===== src/rtl/ra_bist_pkg.sv =====
// Shared types and constants for the register-array March/scan BIST engine.
// Field positions of the ctl/status words live here so every block agrees on them.
package ra_bist_pkg;

  localparam int MAX_ADR_W    = 8;
  localparam int MAX_RD_PORTS = 8;
  localparam int ELEM_W       = 3;

  localparam logic [1:0] ALG_MARCH = 2'b00;
  localparam logic [1:0] ALG_SCAN  = 2'b01;

  localparam int CTL_RUN     = 0;
  localparam int CTL_CLR     = 1;
  localparam int CTL_ALG_LO  = 2;
  localparam int CTL_BG      = 4;
  localparam int CTL_MASK_LO = 16;

  localparam int STS_BUSY     = 0;
  localparam int STS_DONE     = 1;
  localparam int STS_FAIL     = 2;
  localparam int STS_ELEM_LO  = 4;
  localparam int STS_ADR_LO   = 8;
  localparam int STS_PORTS_LO = 16;
  localparam int STS_CNT_LO   = 24;

  localparam logic [ELEM_W-1:0] SCAN_LAST_ELEM = 3'd3;

  typedef enum logic [1:0] {S_IDLE, S_RUN, S_DRAIN, S_DONE} state_e;

  typedef enum logic [ELEM_W-1:0] {
    EL_W0      = 3'd0,
    EL_R0W1_UP = 3'd1,
    EL_R1W0_UP = 3'd2,
    EL_R0W1_DN = 3'd3,
    EL_R1W0_DN = 3'd4,
    EL_R0      = 3'd5
  } march_elem_e;

  typedef enum logic {OP_RD, OP_WR} op_kind_e;

  typedef struct packed {
    op_kind_e kind;
    logic     val;
  } op_t;

  // val selects bg (0) or ~bg (1); phase is the second op of a read-write pair
  function automatic op_t op_lookup(input logic scan, input logic [ELEM_W-1:0] elem,
                                    input logic phase);
    op_t op;
    op.kind = OP_RD;
    op.val  = 1'b0;
    if (scan) begin
      op.kind = elem[0] ? OP_RD : OP_WR;
      op.val  = elem[1];
    end else begin
      case (elem)
        EL_W0: op.kind = OP_WR;
        EL_R0: op.kind = OP_RD;
        default: begin
          op.kind = phase ? OP_WR : OP_RD;
          op.val  = phase ? (elem == EL_R0W1_UP || elem == EL_R0W1_DN)
                          : (elem == EL_R1W0_UP || elem == EL_R1W0_DN);
        end
      endcase
    end
    return op;
  endfunction

endpackage


===== src/rtl/ra_bist_cmp.sv =====
// Latency-matched expected-data pipeline and per-port masked read compare.
// The oldest stage lines up with rd_dat; port 0 occupies the MSBs of rd_dat.
module ra_bist_cmp
  import ra_bist_pkg::*;
#(
  parameter int ADR_W    = 6,
  parameter int DAT_W    = 72,
  parameter int RD_PORTS = 2,
  parameter int RD_LAT   = 1
) (
  input  logic                      clk,
  input  logic                      reset,
  input  logic                      flush,
  input  logic                      push_vld,
  input  logic [DAT_W-1:0]          push_exp,
  input  logic [ELEM_W-1:0]         push_elem,
  input  logic [ADR_W-1:0]          push_adr,
  input  logic [RD_PORTS*DAT_W-1:0] rd_dat,
  input  logic [RD_PORTS-1:0]       mask,
  output logic [RD_PORTS-1:0]       mis,
  output logic [ELEM_W-1:0]         cmp_elem,
  output logic [ADR_W-1:0]          cmp_adr
);

  logic [RD_LAT-1:0] vld_reg;
  logic [DAT_W-1:0]  exp_reg  [RD_LAT];
  logic [ELEM_W-1:0] elem_reg [RD_LAT];
  logic [ADR_W-1:0]  adr_reg  [RD_LAT];

  always_ff @(posedge clk or negedge reset) begin
    if (!reset) begin
      vld_reg <= '0;
    end else if (flush) begin
      vld_reg <= '0;
    end else begin
      vld_reg[0] <= push_vld;
      for (int i = 1; i < RD_LAT; i++) vld_reg[i] <= vld_reg[i-1];
    end
  end

  // Payload needs no reset: it is only consumed alongside a valid bit.
  always_ff @(posedge clk) begin
    exp_reg[0]  <= push_exp;
    elem_reg[0] <= push_elem;
    adr_reg[0]  <= push_adr;
    for (int i = 1; i < RD_LAT; i++) begin
      exp_reg[i]  <= exp_reg[i-1];
      elem_reg[i] <= elem_reg[i-1];
      adr_reg[i]  <= adr_reg[i-1];
    end
  end

  generate
    for (genvar gi = 0; gi < RD_PORTS; gi++) begin : g_port
      assign mis[gi] = vld_reg[RD_LAT-1] && mask[gi] &&
                       (rd_dat[(RD_PORTS-1-gi)*DAT_W +: DAT_W] != exp_reg[RD_LAT-1]);
    end
  endgenerate

  assign cmp_elem = elem_reg[RD_LAT-1];
  assign cmp_adr  = adr_reg[RD_LAT-1];

endmodule


===== src/rtl/ra_bist_march_sdr.sv =====
// SDR BIST engine for NR-read/1-write register arrays: March C- or scan over the
// full address space, muxed in front of the array, with a 32-bit status word.
module ra_bist_march_sdr
  import ra_bist_pkg::*;
#(
  parameter int ADR_W    = 6,
  parameter int DAT_W    = 72,
  parameter int RD_PORTS = 2,
  parameter int RD_LAT   = 1
) (
  input  logic                      clk,
  input  logic                      reset,
  input  logic [31:0]               ctl,
  output logic [31:0]               status,
  input  logic [RD_PORTS-1:0]       rd_enb_in,
  input  logic [RD_PORTS*ADR_W-1:0] rd_adr_in,
  input  logic [RD_PORTS*DAT_W-1:0] rd_dat,
  input  logic                      wr_enb_in,
  input  logic [ADR_W-1:0]          wr_adr_in,
  input  logic [DAT_W-1:0]          wr_dat_in,
  output logic [RD_PORTS-1:0]       rd_enb_out,
  output logic [RD_PORTS*ADR_W-1:0] rd_adr_out,
  output logic                      wr_enb_out,
  output logic [ADR_W-1:0]          wr_adr_out,
  output logic [DAT_W-1:0]          wr_dat_out
);

  localparam logic [ADR_W-1:0] ADR_MAX = '1;

  state_e                  state_reg, state_next;
  logic [ELEM_W-1:0]       elem_reg, elem_next, elem_inc;
  logic [ADR_W-1:0]        adr_reg, adr_next;
  logic                    phase_reg, phase_next;
  logic [2:0]              drain_reg, drain_next;
  logic                    run_d_reg, scan_reg, bg_reg;
  logic                    busy, start, abort, clr, drain_end;
  logic                    two_phase, down, next_down, last_elem, at_end;
  op_t                     op;
  logic                    bist_rd, bist_wr;
  logic [DAT_W-1:0]        bist_dat;
  logic [RD_PORTS-1:0]     mis;
  logic [ELEM_W-1:0]       cmp_elem;
  logic [ADR_W-1:0]        cmp_adr;
  logic                    done_reg, fail_reg;
  logic [ELEM_W-1:0]       ff_elem_reg;
  logic [MAX_ADR_W-1:0]    ff_adr_reg;
  logic [MAX_RD_PORTS-1:0] fail_ports_reg;
  logic [7:0]              fail_cnt_reg;
  logic                    unused_ctl;

  assign busy       = (state_reg == S_RUN) || (state_reg == S_DRAIN);
  assign start      = !busy && ctl[CTL_RUN] && !run_d_reg;
  assign abort      = busy && !ctl[CTL_RUN];
  assign clr        = !busy && ctl[CTL_CLR];
  assign unused_ctl = ^{ctl[31:24], ctl[23:16], ctl[15:5]};

  assign op        = op_lookup(scan_reg, elem_reg, phase_reg);
  assign two_phase = !scan_reg && (elem_reg != EL_W0) && (elem_reg != EL_R0);
  assign down      = !scan_reg && (elem_reg == EL_R0W1_DN || elem_reg == EL_R1W0_DN);
  assign elem_inc  = elem_reg + 1'b1;
  assign next_down = !scan_reg && (elem_inc == EL_R0W1_DN || elem_inc == EL_R1W0_DN);
  assign last_elem = scan_reg ? (elem_reg == SCAN_LAST_ELEM) : (elem_reg == EL_R0);
  assign at_end    = down ? (adr_reg == '0) : (adr_reg == ADR_MAX);

  always_ff @(posedge clk or negedge reset) begin
    if (!reset) begin
      state_reg <= S_IDLE;
      elem_reg  <= '0;
      adr_reg   <= '0;
      phase_reg <= 1'b0;
      drain_reg <= '0;
    end else begin
      state_reg <= state_next;
      elem_reg  <= elem_next;
      adr_reg   <= adr_next;
      phase_reg <= phase_next;
      drain_reg <= drain_next;
    end
  end

  always_comb begin
    state_next = state_reg;
    elem_next  = elem_reg;
    adr_next   = adr_reg;
    phase_next = phase_reg;
    drain_next = drain_reg;
    drain_end  = 1'b0;
    case (state_reg)
      S_IDLE, S_DONE: begin
        if (start) begin
          state_next = S_RUN;
          elem_next  = '0;
          adr_next   = '0;
          phase_next = 1'b0;
        end
      end
      S_RUN: begin
        if (abort) begin
          state_next = S_IDLE;
        end else if (two_phase && !phase_reg) begin
          phase_next = 1'b1;
        end else begin
          phase_next = 1'b0;
          if (!at_end) begin
            adr_next = down ? adr_reg - 1'b1 : adr_reg + 1'b1;
          end else if (last_elem) begin
            state_next = S_DRAIN;
            drain_next = '0;
          end else begin
            elem_next = elem_inc;
            adr_next  = next_down ? ADR_MAX : '0;
          end
        end
      end
      S_DRAIN: begin
        if (abort) begin
          state_next = S_IDLE;
        end else if (drain_reg == 3'(RD_LAT - 1)) begin
          state_next = S_DONE;
          drain_end  = 1'b1;
        end else begin
          drain_next = drain_reg + 1'b1;
        end
      end
      default: state_next = S_IDLE;
    endcase
  end

  always_ff @(posedge clk or negedge reset) begin
    if (!reset) begin
      run_d_reg      <= 1'b0;
      scan_reg       <= 1'b0;
      bg_reg         <= 1'b0;
      done_reg       <= 1'b0;
      fail_reg       <= 1'b0;
      ff_elem_reg    <= '0;
      ff_adr_reg     <= '0;
      fail_ports_reg <= '0;
      fail_cnt_reg   <= '0;
    end else begin
      run_d_reg <= ctl[CTL_RUN];
      if (start || clr) begin
        done_reg       <= 1'b0;
        fail_reg       <= 1'b0;
        ff_elem_reg    <= '0;
        ff_adr_reg     <= '0;
        fail_ports_reg <= '0;
        fail_cnt_reg   <= '0;
      end
      if (start) begin
        scan_reg <= (ctl[CTL_ALG_LO +: 2] == ALG_SCAN);
        bg_reg   <= ctl[CTL_BG];
      end
      // An abort edge drops whatever compare result is still in flight.
      if (busy && !abort) begin
        if (|mis) begin
          fail_reg       <= 1'b1;
          fail_ports_reg <= fail_ports_reg | MAX_RD_PORTS'(mis);
          if (fail_cnt_reg != 8'hFF) fail_cnt_reg <= fail_cnt_reg + 1'b1;
          if (!fail_reg) begin
            ff_elem_reg <= cmp_elem;
            ff_adr_reg  <= MAX_ADR_W'(cmp_adr);
          end
        end
        if (drain_end) done_reg <= 1'b1;
      end
    end
  end

  always_comb begin
    status                            = '0;
    status[STS_BUSY]                  = busy;
    status[STS_DONE]                  = done_reg;
    status[STS_FAIL]                  = fail_reg;
    status[STS_ELEM_LO +: ELEM_W]     = ff_elem_reg;
    status[STS_ADR_LO +: MAX_ADR_W]   = ff_adr_reg;
    status[STS_PORTS_LO +: MAX_RD_PORTS] = fail_ports_reg;
    status[STS_CNT_LO +: 8]           = fail_cnt_reg;
  end

  assign bist_rd  = (state_reg == S_RUN) && (op.kind == OP_RD);
  assign bist_wr  = (state_reg == S_RUN) && (op.kind == OP_WR);
  assign bist_dat = {DAT_W{bg_reg & adr_reg[0]}} ^ {DAT_W{op.val}};

  assign rd_enb_out = busy ? {RD_PORTS{bist_rd}} : rd_enb_in;
  assign rd_adr_out = busy ? {RD_PORTS{adr_reg}} : rd_adr_in;
  assign wr_enb_out = busy ? bist_wr : wr_enb_in;
  assign wr_adr_out = busy ? adr_reg : wr_adr_in;
  assign wr_dat_out = busy ? bist_dat : wr_dat_in;

  ra_bist_cmp #(
    .ADR_W   (ADR_W),
    .DAT_W   (DAT_W),
    .RD_PORTS(RD_PORTS),
    .RD_LAT  (RD_LAT)
  ) u_cmp (
    .clk      (clk),
    .reset    (reset),
    .flush    (abort),
    .push_vld (bist_rd),
    .push_exp (bist_dat),
    .push_elem(elem_reg),
    .push_adr (adr_reg),
    .rd_dat   (rd_dat),
    .mask     (ctl[CTL_MASK_LO +: RD_PORTS]),
    .mis      (mis),
    .cmp_elem (cmp_elem),
    .cmp_adr  (cmp_adr)
  );

endmodule

===== config.mk =====
export PLATFORM = ihp-sg13g2
export DESIGN_NAME = ra_bist_march_sdr
export DESIGN_NICKNAME = d
export VERILOG_FILES = /design/src/rtl/ra_bist_pkg.sv /design/src/rtl/ra_bist_cmp.sv /design/src/rtl/ra_bist_march_sdr.sv
export SDC_FILE = /design/constraint.sdc
export NUM_CORES = 1
export LEC_CHECK = 0
export ABC_AREA = 0
export BUFFER_PORTS_ARGS = -buffer_cell sg13g2_buf_2
export CAP_MARGIN = 20
export CORE_MARGIN = 20
export CORE_UTILIZATION = 43
export DETAILED_ROUTE_END_ITERATION = 7
export GPL_TIMING_DRIVEN = 0
export PLACE_DENSITY = 0.84
export SYNTH_ARGS = -nofsm -noshare
export SYNTH_HDL_FRONTEND = slang
export SYNTH_SLANG_ARGS = --single-unit

===== constraint.sdc =====
create_clock -name clk -period 1.7 [get_ports clk]
set_clock_uncertainty 0.1 [all_clocks]
set_input_delay 0.085 -clock clk [delete_from_list [all_inputs] [get_ports clk]]
set_output_delay 0.085 -clock clk [all_outputs]
set_load 0.005 [all_outputs]

Word level (Yosys, flattened, before mapping). Memory sizes are Yosys's and may differ from the RTL's. Cells that the tools add are included. Widths: inputs -> output; s select.

Equal/unequal tests: 29. Add/sub/neg operators: 5. Bitwise operators: 4. Mux-type cells: 71. Reduce and logical (&&, ||, !) cells: 43.

Operators by type and width (count): $ne 72x72->1 (2); $mux 8 (11); $mux 72 (1); $xor 72x72->72 (1); $mux 6 (8); $mux 3 (15); $mux 1 (20); $mux 2 (9); $logic_and 1x1->1 (16); $ne 2x2->1 const B (8); $ne 3x3->1 const B (5); $mux 12 (1); $pmux 3 s2 (2); $pmux 6 s2 (1); $reduce_and 5->1 (2); $eq 3x2->1 const B (3); $eq 3x3->1 const B (3); $add 8x1->8 const B (1); $ne 8x8->1 const B (1); $or 8x2->8 (1); $reduce_and 7->1 (1); $add 3x1->3 const B (2); $add 6x1->6 const B (1); $eq 6x6->1 const B (1); other kinds (19) (36).

Output and inout port bits: 125. RAM bits: 81. Flip-flop bits (word level): 48. Memories kept: 3. Logic and storage cells: 170.

Memories: u_cmp.exp_reg (words 1, width 72, read ports 1, clocked after Yosys merged registers in 0, write ports 1, line ra_bist_cmp.sv:26) `logic [DAT_W-1:0] exp_reg [RD_LAT];`; u_cmp.adr_reg (words 1, width 6, read ports 1, clocked after Yosys merged registers in 0, write ports 1, line ra_bist_cmp.sv:28) `logic [ADR_W-1:0] adr_reg [RD_LAT];`; u_cmp.elem_reg (words 1, width 3, read ports 1, clocked after Yosys merged registers in 0, write ports 1, line ra_bist_cmp.sv:27) `logic [ELEM_W-1:0] elem_reg [RD_LAT];`.

Longest topological paths before layout. Gate-level depths: netlist of run 1.

Depth after elaboration: 10. Mapped depth: 11.

By module. A second synthesis of run 1 with hierarchy kept.

Cells, all modules: 715. Area, all modules: 12992.8 um^2.

By module, submodules not included: ra_bist_cmp (instances 1, area an instance 6671.5 um^2, cells each 280); ra_bist_march_sdr (instances 1, area an instance 6321.2 um^2, cells each 435).

Least setup slack after synthesis of run 1. Ideal clock, no wire load.

Kind: flip-flop to flip-flop. Start: memory u_cmp.exp_reg[0][70]. End: register ff_adr_reg[0]. Clock period less this slack: 1595 ps. Cell stages (with the launch flop): 12. Path slack: 105 ps. Data required time: 1482 ps. Arrival time: 1377 ps. Library setup time: 118 ps. Cells stage by stage: dfrbpq_1 buf_2 buf_2 and3_1 nand4_1 a22oi_1 and4_1 a21o_1 buf_2 a21oi_1 buf_4 mux2_1.

Cells in the longest elaborated chain, start to end: 6. Elaborated cells between the ends (all ways): 8. Classes of those cells: 2 x eq/ne; 2 x mux; 3 x reduce/logical; 1 x memory.

RTL lines: start, declared (line ra_bist_cmp.sv:26); $mem_v2 1x72 (*); $ne 72x72->1 (line ra_bist_cmp.sv:56) `(rd_dat[(RD_PORTS-1-gi)*DAT_W +: DAT_W] != exp_reg[RD_LAT-1]);`; $logic_and 1x1->1 (line ra_bist_cmp.sv:55) `assign mis[gi] = vld_reg[RD_LAT-1] && mask[gi] &&`; $reduce_or 2->1 (*) (line ra_bist_march_sdr.sv:156) `if (|mis) begin`; $mux 8 (*) (line ra_bist_march_sdr.sv:156); $mux 8 (*) (line ra_bist_march_sdr.sv:155) `if (busy && !abort) begin`; end signal, assigned (line ra_bist_march_sdr.sv:162) `ff_adr_reg <= MAX_ADR_W'(cmp_adr);`; end, declared (line ra_bist_march_sdr.sv:46) `logic [MAX_ADR_W-1:0] ff_adr_reg;`.

Every way passes the cells marked *; elsewhere a longest branch is shown, timed or not. A chain may end at the register's enable or synchronous reset.

Worst setup path after layout of run 1.
Start: register elem_reg[2]. End: output wr_dat_out[29].

Cells in the longest elaborated chain, start to end: 7. Elaborated cells between the ends (all ways): 14. Classes of those cells: 5 x eq/ne; 4 x mux; 1 x bitwise; 4 x reduce/logical.

RTL lines: start, declared (line ra_bist_march_sdr.sv:31) `logic [ELEM_W-1:0] elem_reg, elem_next, elem_inc;`; start signal, assigned (line ra_bist_march_sdr.sv:74) `elem_reg <= elem_next;`; $eq 3x2->1 (tied with other cells) (line ra_bist_pkg.sv:62) `: (elem == EL_R1W0_UP || elem == EL_R1W0_DN);`; $logic_or 1x1->1, on equally long branches (line ra_bist_pkg.sv:62, ra_bist_pkg.sv:61); $mux 1 (line ra_bist_pkg.sv:61) `op.val = phase ? (elem == EL_R0W1_UP || elem == EL_R0W1_DN)`; $mux 1 (*) (line ra_bist_pkg.sv:56) `case (elem)`; $mux 2 (*) (line ra_bist_pkg.sv:52) `if (scan) begin`; $xor 72x72->72 (*) (line ra_bist_march_sdr.sv:183) `assign bist_dat = {DAT_W{bg_reg & adr_reg[0]}} ^ {DAT_W{op.val}};`; $mux 72 (*) (line ra_bist_march_sdr.sv:189) `assign wr_dat_out = busy ? bist_dat : wr_dat_in;`; end, declared (line ra_bist_march_sdr.sv:25) `output logic [DAT_W-1:0] wr_dat_out`.

Marked as above.

==> results of run 1 <==
==> repair_timing <==
item                                   CTS  global route
endpoints found under the hold margin    5             0
pin swaps                               26            41
cloned                                   0             0
setup endpoints to repair              128           114
hold buffers                             5             0
gates resized for setup                 85            39
setup buffers                           30            27
==> per-layer routing <==
| metal | part of all wire [%] | up-vias | global-route usage [%] |
|---|---|---|---|
| Metal5 | 0.092 | - | 0 |
| Metal4 | 4.6 | 6 | 0.1435 |
| Metal3 | 41 | 270 | 19.22 |
| Metal2 | 54 | 2962 | 34.21 |
| Metal1 | - | 3154 | - |
==> layout make-up <==
type	count	area share, %
clock buffers	17	2.867
repair buffers	461	33.76
flip-flops and latches	58	20.86
tie cells	12	0.6370
clock inverters	6	0.2389
multi-input cells	441	34.96
inverters	47	1.924
plain buffers	39	4.751
==> report_power, final <==
group / internal [mW] / switching (mW) / total [mW]
logic: 0.865 / 0.660 / 1.53
clock network: 0.718 / 0.411 / 1.13
registers: 1.97 / 0.0582 / 2.03
==> critical path, cell delays in order, from the launching register on <==
cell and delay, ns:
dfrbpq_2 0.19, buf_8 0.08, nand2b_2 0.04, nor2_2 0.04
o21ai_1 0.12, nand3_1 0.12, xnor2_1 0.13, and2_2 0.13
buf_16 0.09, buf_16 0.08, buf_16 0.07, a21o_1 0.12
buf_2 0.08
==> through the flow <==
stage | setup slack [ns] | cells
2_1_floorplan | 0.1054 | 603
3_3_place_gp | -0.1906 | 971
3_5_place_dp | -0.7632 | 1008
4_1_cts | -0.09781 | 1059
5_1_grt | -0.2215 | 1081
6_report | -0.1142 | 1081
==> kinds of logic (layout without fill, tap and decap cells) <==
kind of cell              count (synthesis)  in the layout  synth area share, %
muxes                                    12             12                2.650
other                                     2             12               0.1767
DFF                                      58             58                34.59
xor gates and xnor gates                  2              2               0.3534
and+or+nand+nor                         254            254                29.84
buffers and inverters                    92            570                8.790
AOI/OAI and AO/OA                       173            173                23.60
==> final timing paths <==
kind	end	slack [ns]	depth (start not counted)
max	wr_dat_out[29]	-0.11	12
min	adr_reg[5]	0.007	2
max reg2reg	ff_adr_reg[0]	-0.07	12
min reg2reg	u_cmp.elem_reg[0][2]	0.13	0
max in group asynchronous	bg_reg	0.89	4
min in group clk	fail_reg	0.07	5
==> synthesized netlist by cell type, drive strengths merged <==
cell / number / area (µm²)
a21oi: 22 / 210.5
nand2b: 5 / 56.25
nor3: 33 / 306.6
and4: 14 / 203.2
nand3: 40 / 362.9
and2: 25 / 226.8
inv: 47 / 255.8
nor2b: 2 / 21.77
or4: 4 / 59.88
xor2: 1 / 14.52
or2: 3 / 29.03
o21ai: 50 / 453.6
tielo: 1 / 7.258
and3: 9 / 114.3
a21o: 81 / 1029
or3: 1 / 12.70
a22oi: 12 / 130.2
buf: 45 / 466.3
nor4: 20 / 239.5
a221oi: 8 / 116.1
nand2: 34 / 246.8
tiehi: 1 / 7.258
mux2: 12 / 217.7
nor2: 36 / 261.3
nand4: 25 / 272.2
nand3b: 3 / 38.10
dfrbpq: 58 / 2841
xnor2: 1 / 14.52
==> summary.md, run 1 <==
| Metric | Value |
|---|---|
| Cell leakage power | 414.4 nW |
| Critical setup path kind | reg2out |
| Worst min path class | in2async |
| CTS tree | done |
| Synth cell types | 39 |
| Setup violators final | 87 |
| Die width | 178.2 µm |
| Commonest non-fill, non-tap cell in the layout | buf_2 |
| Register Area | 0.002852 mm² |
| Setup_tns | -6.395 ns |
| Vias in the first global route | 6015 |
| Ant diodes | 0 |
| Failing checks | max-fanout violations, negative setup slack |
| Final number of max-transition violations | 0 |
| Total Routing Usage GR | 12.95% |
| Die area | 0.03176 mm² |
| Synthesis-to-layout area growth | 66.41% |
| Root buffer cell | buf_4 |
| WL/cell | 30.03 µm |
| Commonest cells after routing, fill and taps aside | 375 x buf_2, 81 x a21o_1, 78 x buf_1 |
| # rows | 35 |
| Via density | 5.913 |
| DRT antenna net count | 0 |
| Worst Tran Pin Value | 0.2684 ns |
| Mapped Cells | 593 |
| Final nets | 1348 |
| Synth Register Bits | 58 |
| Fin. Hold Viols | 0 |
| Metal3 WL post-DR | 13360 µm |
| RSZ-0062 raised after global routing | true |
| Max cap viols | 0 |
| Status | complete, but fails checks |
| Worst setup startpoint | elem_reg[2] |
| Die Y | 178.2 µm |
| Layout cell share with drive strength beyond 1 | 44.40% |
| Post-DP HPWL | 26430 µm |
| Design area | 0.01367 mm² |
| Routed vias | 6392 |
| Pwr/cell area | 342.4 mW/mm² |
| Detailed Routing Iterations Pass 1 | 5 |
| Largest fanout on the critical path | 8 |
| I/O pins | 396 |
| Syn Area/Cell | 13.85 µm² |
| Metal2 WL | 17590 µm |
| CTS buffer count | 17 |
| Iter 0 DRT Violations | 431 |
| Worst-Skew Late Latency | 0.33 ns |
| Max Root-Sink Buffers | 2 |
| Initial antenna violation count | 0 |
| Max-fanout violation count | 1 |
| Max-slew headroom at the worst pin | 89.29% |
| Hold slack | 0.006746 ns |
| Nature of the critical path startpoint | flop |
| Arrival time worst endpoint | 1.63 ns |
| Peak VDD IR | 10.08 mV |
| Final WL | 32460 µm |
| Initial Util | 45.08% |
| Minimum clock period | 1.814 ns |
| First-pass GRT wire length | 45000 µm |
| Setup crit end kind | output port |
| IO buf count | 368 |
| Sequential area share after synthesis | 34.59% |
| Gpl congestion | 0.6720 |
| Critical Path RT | 1.51 ns |
| Final core utilization | 75.01% |
| H-tree levels | 4 |
| PnR Total Power | 4.682 mW |
| Total grt overflow | 0 |
| Core area | 0.01823 mm² |
| Fill count | 800 |
| Yosys Warn Count | 1 |
| Residual DRC | 0 |
| Fin worst setup slack | -0.1142 ns |
| Tap Cells | 0 |
| DP Area | 0.01190 mm² |
| Metal4 routed WL | 1478 µm |
| Final worst path period share | 106.7% |
| FF-to-FF Start | u_cmp.exp_reg[0][70] |
| Clock sinks | 58 |
| Max Fclk | 0.5512 GHz |
| Largest net degree at the start of global routing | 17 |
| Clock-pin slew on the worst setup and hold paths | 0.03 ns |
| Mapped Area | 0.008216 mm² |
| Footprint of the multi-input gates | 0.004779 mm² |
(Power assumes the default switching activity.)
==> run 2, diff against run 1 <==
- ABC_AREA: 0 -> 1
- CORE_UTILIZATION: 43 -> 44
- PLACE_DENSITY: 0.84 -> 0.85
==> run 2 against run 1 <==
- the flow still finishes with violations (max-fanout violations, negative setup slack)
- routed wire length shrank 2.2%
- first-iteration DRC count fell by 24%
- global-route usage down 0.11 points
- clock power barely moved
- power is 100% higher
- cell area decreased by 0.70%
- critical path depth unchanged
- final cell count up 12%
- die area grew 0.48%
- largest power group is now combinational cells
==> summary.md, run 2 <==
| Metric | Value |
|---|---|
| CTS tree | done (unchanged) |
| Detailed Routing Iterations Pass 1 | 5 (unchanged) |
| Critical setup path kind | reg2out (unchanged) |
| Synth cell count leaders | 136 x inv_1, 118 x o21ai_1, 103 x nand2_1 (was 81 x a21o_1, 58 x dfrbpq_1, 50 x o21ai_1) |
| Hold slack | 0.05153 ns (was 0.006746 ns) |
| Setup crit end kind | output port (unchanged) |
| Die width | 178.7 µm (was 178.2 µm) |
| IO buf count | 368 (unchanged) |
| Via density | 5.366 (was 5.913) |
| Tap Cells | 0 (unchanged) |
| Initial Util | 46.25% (was 45.08%) |
| Fin worst setup slack | -0.06706 ns (was -0.1142 ns) |
| Final worst path period share | 103.9% (was 106.7%) |
| Minimum clock period | 1.767 ns (was 1.814 ns) |
| H-tree levels | 4 (unchanged) |
| Die Y | 178.7 µm (was 178.2 µm) |
| Largest fanout on the critical path | 8 (unchanged) |
| Yosys Warn Count | 1 (unchanged) |
| Max Fclk | 0.5659 GHz (was 0.5512 GHz) |
| Nature of the critical path startpoint | flop (unchanged) |
| Die area | 0.03192 mm² (was 0.03176 mm²) |
| Synth cell types | 33 (was 39) |
| Total Routing Usage GR | 12.85% (was 12.95%) |
| Most frequent cell after synthesis | inv_1 (was a21o_1) |
| Layout cell share with drive strength beyond 1 | 42.67% (was 44.40%) |
| Iter 0 DRT Violations | 329 (was 431) |
| Clock-pin slew on the worst setup and hold paths | 0.03 ns (about the same) |
| Gpl congestion | 0.6896 (was 0.6720) |
| Vias in the first global route | 6216 (was 6015) |
| Design area | 0.01358 mm² (was 0.01367 mm²) |
| Status | complete, but fails checks (unchanged) |
| PnR Total Power | 9.508 mW (was 4.682 mW) |
| Seq pwr share | 26.6% (was 43.3%) |
| Peak VDD IR | 11.51 mV (was 10.08 mV) |
| Synth area leader | dfrbpq_1 (unchanged) |
| DRT antenna net count | 0 (unchanged) |
| Final WL | 31750 µm (was 32460 µm) |
| Arrival time worst endpoint | 1.58 ns (was 1.63 ns) |
| Cell leakage power | 407.3 nW (was 414.4 nW) |
| Syn Area/Cell | 11.52 µm² (was 13.85 µm²) |
| Synthesis-to-layout area growth | 60.49% (was 66.41%) |
| Final number of max-transition violations | 0 (unchanged) |
| Switching part of the total | 37.73% (was 24.13%) |
| Critical Path RT | 1.51 ns (about the same) |
| Max-slew headroom at the worst pin | 90.51% (was 89.29%) |
| Largest net degree at the start of global routing | 17 (unchanged) |
| Synth Register Bits | 58 (unchanged) |
| Worst min path class | in2async (unchanged) |
| Max-fanout violation count | 1 (unchanged) |
| Clock sinks | 58 (unchanged) |
| Sequential area share after synthesis | 33.59% (was 34.59%) |
| Commonest cells after routing, fill and taps aside | 385 x buf_2, 139 x inv_1, 118 x o21ai_1 (was 375 x buf_2, 81 x a21o_1, 78 x buf_1) |
| WL/cell | 26.31 µm (was 30.03 µm) |
| P_sw | 3.588 mW (was 1.130 mW) |
| Setup violators final | 54 (was 87) |
| Mapped Cells | 734 (was 593) |
| Fin. Hold Viols | 0 (unchanged) |
| Post-synth top area share | 33.59% (was 34.59%) |
| RSZ-0062 raised after global routing | true (unchanged) |
| Ant diodes | 0 (unchanged) |
| Mapped Area | 0.008459 mm² (was 0.008216 mm²) |
| Post-DP HPWL | 26510 µm (was 26430 µm) |
| DP Area | 0.01215 mm² (was 0.01190 mm²) |
| I/O pins | 396 (unchanged) |
| Internal power | 5.920 mW (was 3.552 mW) |
| Residual DRC | 0 (unchanged) |
| Core area | 0.01829 mm² (was 0.01823 mm²) |
| Commonest non-fill, non-tap cell in the layout | buf_2 (unchanged) |
| Pwr/cell area | 700.4 mW/mm² (was 342.4 mW/mm²) |
| Root buffer cell | buf_4 (unchanged) |
| Synth Flop Type | dfrbpq_1 (unchanged) |
| Worst Tran Pin Value | 0.2378 ns (was 0.2684 ns) |
| First-pass GRT wire length | 45020 µm (was 45000 µm) |
| Logic pwr share | 61.8% (was 32.6%) |
| Final nets | 1474 (was 1348) |
| Total grt overflow | 0 (unchanged) |
| Max cap viols | 0 (unchanged) |
| Clock network power share | 11.6% (was 24.1%) |
| Max Root-Sink Buffers | 2 (unchanged) |
| Failing checks | max-fanout violations, negative setup slack (unchanged) |
| Initial antenna violation count | 0 (unchanged) |
| CTS buffer count | 17 (unchanged) |
| Area contributors post-synth | dfrbpq_1 34%, o21ai_1 13%, nand2_1 8.8%, inv_1 8.8%, nand3_1 5.8% (was dfrbpq_1 35%, a21o_1 13%, o21ai_1 5.5%, nand3_1 4.4%, nor3_1 3.5%) |
| # rows | 35 (unchanged) |
| Routed vias | 6477 (was 6392) |
| Worst-Skew Late Latency | 0.33 ns (about the same) |
[run 2: cell types whose count changed after synthesis, moves of 17 or more]
| cell | previous run | this run |
|---|---|---|
| inv_1 | 47 | 136 |
| nor2_1 | 36 | 54 |
| nor2b_1 | 1 | 18 |
| o21ai_1 | 50 | 118 |
| a21o_1 | 81 | 3 |
| nand2_1 | 34 | 103 |
| and2_1 | 25 | 2 |
[run 2: worst paths after layout]
check / from / end / slack, ns / cells past startpoint
setup / recovery: elem_reg[0] / wr_dat_out[26] / -0.07 / 12
hold / removal: reset / state_reg[1] / 0.05 / 2
setup reg to reg: elem_reg[0] / drain_reg[0] / 0.02 / 16
hold reg to reg: adr_reg[2] / u_cmp.adr_reg[0][2] / 0.16 / 0
max in group asynchronous: reset / elem_reg[2] / 1.14 / 3
min in group clk: rd_dat[104] / fail_ports_reg[0] / 0.06 / 7
[run 2: what timing repair did]
action                     CTS  global route
hold endpoints to repair    13             0
hold buffers                 7             0
pin swaps                   11            36
resized for setup           66            75
setup endpoints to repair  114           132
setup buffers               13            20
[run 2: critical path, stage by stage, from the launching register on]
cell	delay (ns)
dfrbpq_2	0.22
inv_4	0.03
nand2_2	0.07
a21oi_2	0.07
nand3b_1	0.09
o21ai_1	0.07
xnor2_1	0.16
nand2_2	0.09
buf_8	0.10
buf_8	0.08
buf_16	0.07
o21ai_1	0.07
buf_2	0.13
[run 2: area by class of cell]
cell class / count / area (µm²)
fill: 859 / 4714
buffer: 32 / 375.6
inverter: 143 / 825.6
clock inverter: 6 / 32.66
sequential: 58 / 2849
timing repair buffer: 442 / 4356
tie: 12 / 87.09
clock buffer: 17 / 391.9
multi-input combinational: 497 / 4658
[run 2: cells by family (layout without fill, tap and decap cells)]
family          after synthesis  count (layout)  share of synthesized area [%]
other cells                   2              12                         0.1716
buf+inv                     177             640                          13.32
xor+xnor                      6               6                          1.030
flops                        58              58                          33.59
mux                           1               1                         0.2145
simple gates                344             344                          35.69
compound gates              146             146                          15.98
[run 2: layer usage]
layer	share of wire, %	wire length (µm)	vias up	global-route usage [%]
Metal1	-	-	3371	-
Metal2	47	15080	2877	30.65
Metal3	48	15170	229	21.62
Metal4	4.7	1502	0	0.1002
Metal5	0	0	-	0
[run 2: power groups by stage]
stage / logic, mW / clock network (mW) / registers, mW
floorplan: 2.22 / 0 / 2.48
detailed placement: 4.76 / 0 / 2.53
global placement: 4.48 / 0 / 2.52
finish: 5.88 / 1.10 / 2.53
global route: 6.34 / 1.17 / 2.56
CTS: 5.43 / 1.11 / 2.52
[run 2: through the flow]
stage	util, %	std cells	setup WS, ns	TNS (ns)
6_report	74.23	1207	-0.06706	-1.520
4_1_cts	71.60	1192	-0.04646	-1.165
2_1_floorplan	-	744	0.3559	0
3_5_place_dp	66.41	1150	-0.2921	-4.921
3_3_place_gp	64.90	1112	0.1434	0
5_1_grt	74.23	1207	-0.1687	-10.95
==> run 3, diff against run 2 <==
- CORE_ASPECT_RATIO: default -> 1.5
==> run 3 against run 2 <==
- the flow still finishes with violations (max-fanout violations, negative setup slack)
- routed wire length grew 2.8%
- critical endpoint is now fail_cnt_reg[5]
- clock-buffer cell count is the same
- global-route usage shrank 0.11 points
- via count grew 5.5%
- cell area grew 4.8%
- first-iteration DRC count grew 31%
- flip-flop and latch count is the same
- maximum frequency shrank 3.7%
- sequential power is essentially flat
- core utilization grew 1.6 points
- largest power group unchanged
- register-to-register slack lost 0.15 ns
- sequential share of layout area shrank 0.96 points
==> summary.md, run 3 (synthesis gave the netlist of run 2 again) <==
| Metric | Value |
|---|---|
| Crit-path max cell delay | 0.20 ns (was 0.22 ns) |
| Register Area | 0.002849 mm² (unchanged) |
| Max-slew headroom at the worst pin | 90.18% (was 90.51%) |
| Fin. Hold Viols | 0 (unchanged) |
| Root buffer cell | buf_8 (was buf_4) |
| Cell leakage power | 417.0 nW (was 407.3 nW) |
| CP bufs+invs | 6 (was 5) |
| Residual DRC | 0 (unchanged) |
| Initial antenna violation count | 0 (unchanged) |
| Final worst path period share | 107.9% (was 103.9%) |
| Final WL | 32650 µm (was 31750 µm) |
| Fin worst setup slack | -0.1344 ns (was -0.06706 ns) |
| Pwr/cell area | 762.3 mW/mm² (was 700.4 mW/mm²) |
| Largest fanout on the critical path | 8 (unchanged) |
| CTS buffer count | 17 (unchanged) |
| Vias in the first global route | 6282 (was 6216) |
| Critical Path RT | 1.76 ns (was 1.51 ns) |
| Setup crit end kind | flop (was output port) |
| Minimum clock period | 1.834 ns (was 1.767 ns) |
| Critical setup path kind | reg2reg (was reg2out) |
| Largest net degree at the start of global routing | 17 (unchanged) |
| Routed vias | 6832 (was 6477) |
| Max cap viols | 0 (unchanged) |
| Layout cell share with drive strength beyond 1 | 41.96% (was 42.67%) |
| WL/cell | 26.65 µm (was 26.31 µm) |
| Clock-pin slew on the worst setup and hold paths | 0.03 ns (about the same) |
| CP Cell Sequence | buf_8 -> buf_16 -> buf_4 -> nor4_2 -> nand3_1 -> o21ai_1 -> nand2_1 -> nor2_1 -> nand3_1 -> nand2_2 -> nand2_2 -> buf_8 -> buf_16 -> buf_16 -> o21ai_1 (was inv_4 -> nand2_2 -> a21oi_2 -> nand3b_1 -> o21ai_1 -> xnor2_1 -> nand2_2 -> buf_8 -> buf_8 -> buf_16 -> o21ai_1 -> buf_2) |
| PnR Total Power | 10.84 mW (was 9.508 mW) |
| Worst min path class | in2reg (was in2async) |
| Pre-CTS WS | -0.4432 ns (was -0.2921 ns) |
| First-pass GRT wire length | 45210 µm (was 45020 µm) |
| Post-DP HPWL | 26270 µm (was 26510 µm) |
| DRT antenna net count | 0 (unchanged) |
| IO buf count | 368 (unchanged) |
| Peak VDD IR | 11.70 mV (was 11.51 mV) |
| Gpl congestion | 0.6671 (was 0.6896) |
| I/O pins | 396 (unchanged) |
| Core area | 0.01876 mm² (was 0.01829 mm²) |
| Commonest non-fill, non-tap cell in the layout | buf_2 (unchanged) |
| Final nets | 1492 (was 1474) |
| Via density | 5.577 (was 5.366) |
| CTS tree | done (unchanged) |
| Setup violators final | 81 (was 54) |
| Arrival time worst endpoint | 1.89 ns (was 1.58 ns) |
| Total Routing Usage GR | 12.74% (was 12.85%) |
| Iter 0 DRT Violations | 431 (was 329) |
| Ant diodes | 0 (unchanged) |
| Detailed Routing Iterations Pass 1 | 5 (unchanged) |
| Die Y | 209.8 µm (was 178.7 µm) |
| Final core utilization | 75.82% (was 74.23%) |
| Footprint of the multi-input gates | 0.004621 mm² (was 0.004658 mm²) |
| Status | complete, but fails checks (unchanged) |
| Failing checks | max-fanout violations, negative setup slack (unchanged) |
| # rows | 44 (was 35) |
| H-tree levels | 4 (unchanged) |
| Worst Tran Pin Value | 0.2461 ns (was 0.2378 ns) |
| Cell family with most CP delay | simple AND/OR/NAND/NOR gates (was buffers and inverters) |
| Fill count | 836 (was 859) |
| Initial Util | 45.09% (was 46.25%) |
| DP Area | 0.01215 mm² (unchanged) |
| Critical Path Most Common Cell | buf_16 |
| Synthesis-to-layout area growth | 68.17% (was 60.49%) |
| Worst-Skew Late Latency | 0.29 ns (was 0.33 ns) |
| Design area | 0.01422 mm² (was 0.01358 mm²) |
| Final number of max-transition violations | 0 (unchanged) |
| Die area | 0.03215 mm² (was 0.03192 mm²) |
| Hold slack | 0.09065 ns (was 0.05153 ns) |
| Total grt overflow | 0 (unchanged) |
| Clock sinks | 58 (unchanged) |
| Max Root-Sink Buffers | 2 (unchanged) |
| Commonest cells after routing, fill and taps aside | 384 x buf_2, 137 x inv_1, 118 x o21ai_1 (was 385 x buf_2, 139 x inv_1, 118 x o21ai_1) |
| Die width | 153.2 µm (was 178.7 µm) |
| Tap Cells | 0 (unchanged) |
| Critical path's slowest cell | dfrbpq_2 (unchanged) |
| Max Fclk | 0.5451 GHz (was 0.5659 GHz) |
| RSZ-0062 raised after global routing | true (unchanged) |
| Max-fanout violation count | 1 (unchanged) |
| Nature of the critical path startpoint | flop (unchanged) |
==> run 3: report_power, final <==
group	internal (mW)	switching (mW)	total [mW]
Combinational	3.23	3.17	6.40
Clock	1.41	0.504	1.92
Sequential	2.35	0.175	2.53
Total	7.00	3.85	10.8
==> run 3: final timing paths <==
path / startpoint / to / slack (ns) / cells past startpoint
min in group asynchronous: reset / fail_ports_reg[1] / 0.13 / 2
max reg2reg: u_cmp.exp_reg[0][70] / fail_cnt_reg[5] / -0.13 / 15
max: u_cmp.exp_reg[0][70] / fail_cnt_reg[5] / -0.13 / 15
min reg2reg: adr_reg[2] / u_cmp.adr_reg[0][2] / 0.15 / 0
min: ctl[1] / ff_adr_reg[6] / 0.09 / 6
max in group asynchronous: reset / fail_ports_reg[6] / 1.08 / 3
==> run 3: area by class of cell <==
cell class	count	share of cell area (%)
plain buffers	32	3.036
clock buffers	17	5.268
clock inverters	6	0.2296
inverters	143	5.880
multi-input cells	497	32.49
flip-flops and latches	58	20.03
tie cells	12	0.6122
repair buffers	460	32.46
==> run 3: metal layers <==
metal | GRT usage, % | up-vias | wire (µm)
Metal5 | 0 | - | 39
Metal4 | 0.8874 | 8 | 2505
Metal3 | 20.14 | 338 | 14760
Metal2 | 31.31 | 3083 | 15350
Metal1 | - | 3403 | -
==> run 3: what timing repair did <==
action                                  CTS  global route
pin swaps                                17            33
hold buffers                              5             0
hold endpoints to repair                  7             0
endpoints found under the setup margin  120           110
resized for setup                        82            74
setup buffers                            29            26
==> run 3: worst min-delay path, delay by kind of cell <==
kind / cells / cell delay (ns)
buffers and inverters: 2 / 0.14
AND/OR/NAND/NOR: 4 / 0.22
==> run 3: per-stage QoR <==
stage / TNS, ns / std cells
floorplan: 0 / 744
global placement: 0 / 1112
detailed placement: -25.45 / 1150
CTS: -0.1999 / 1204
global route: -17.50 / 1225
finish: -6.074 / 1225
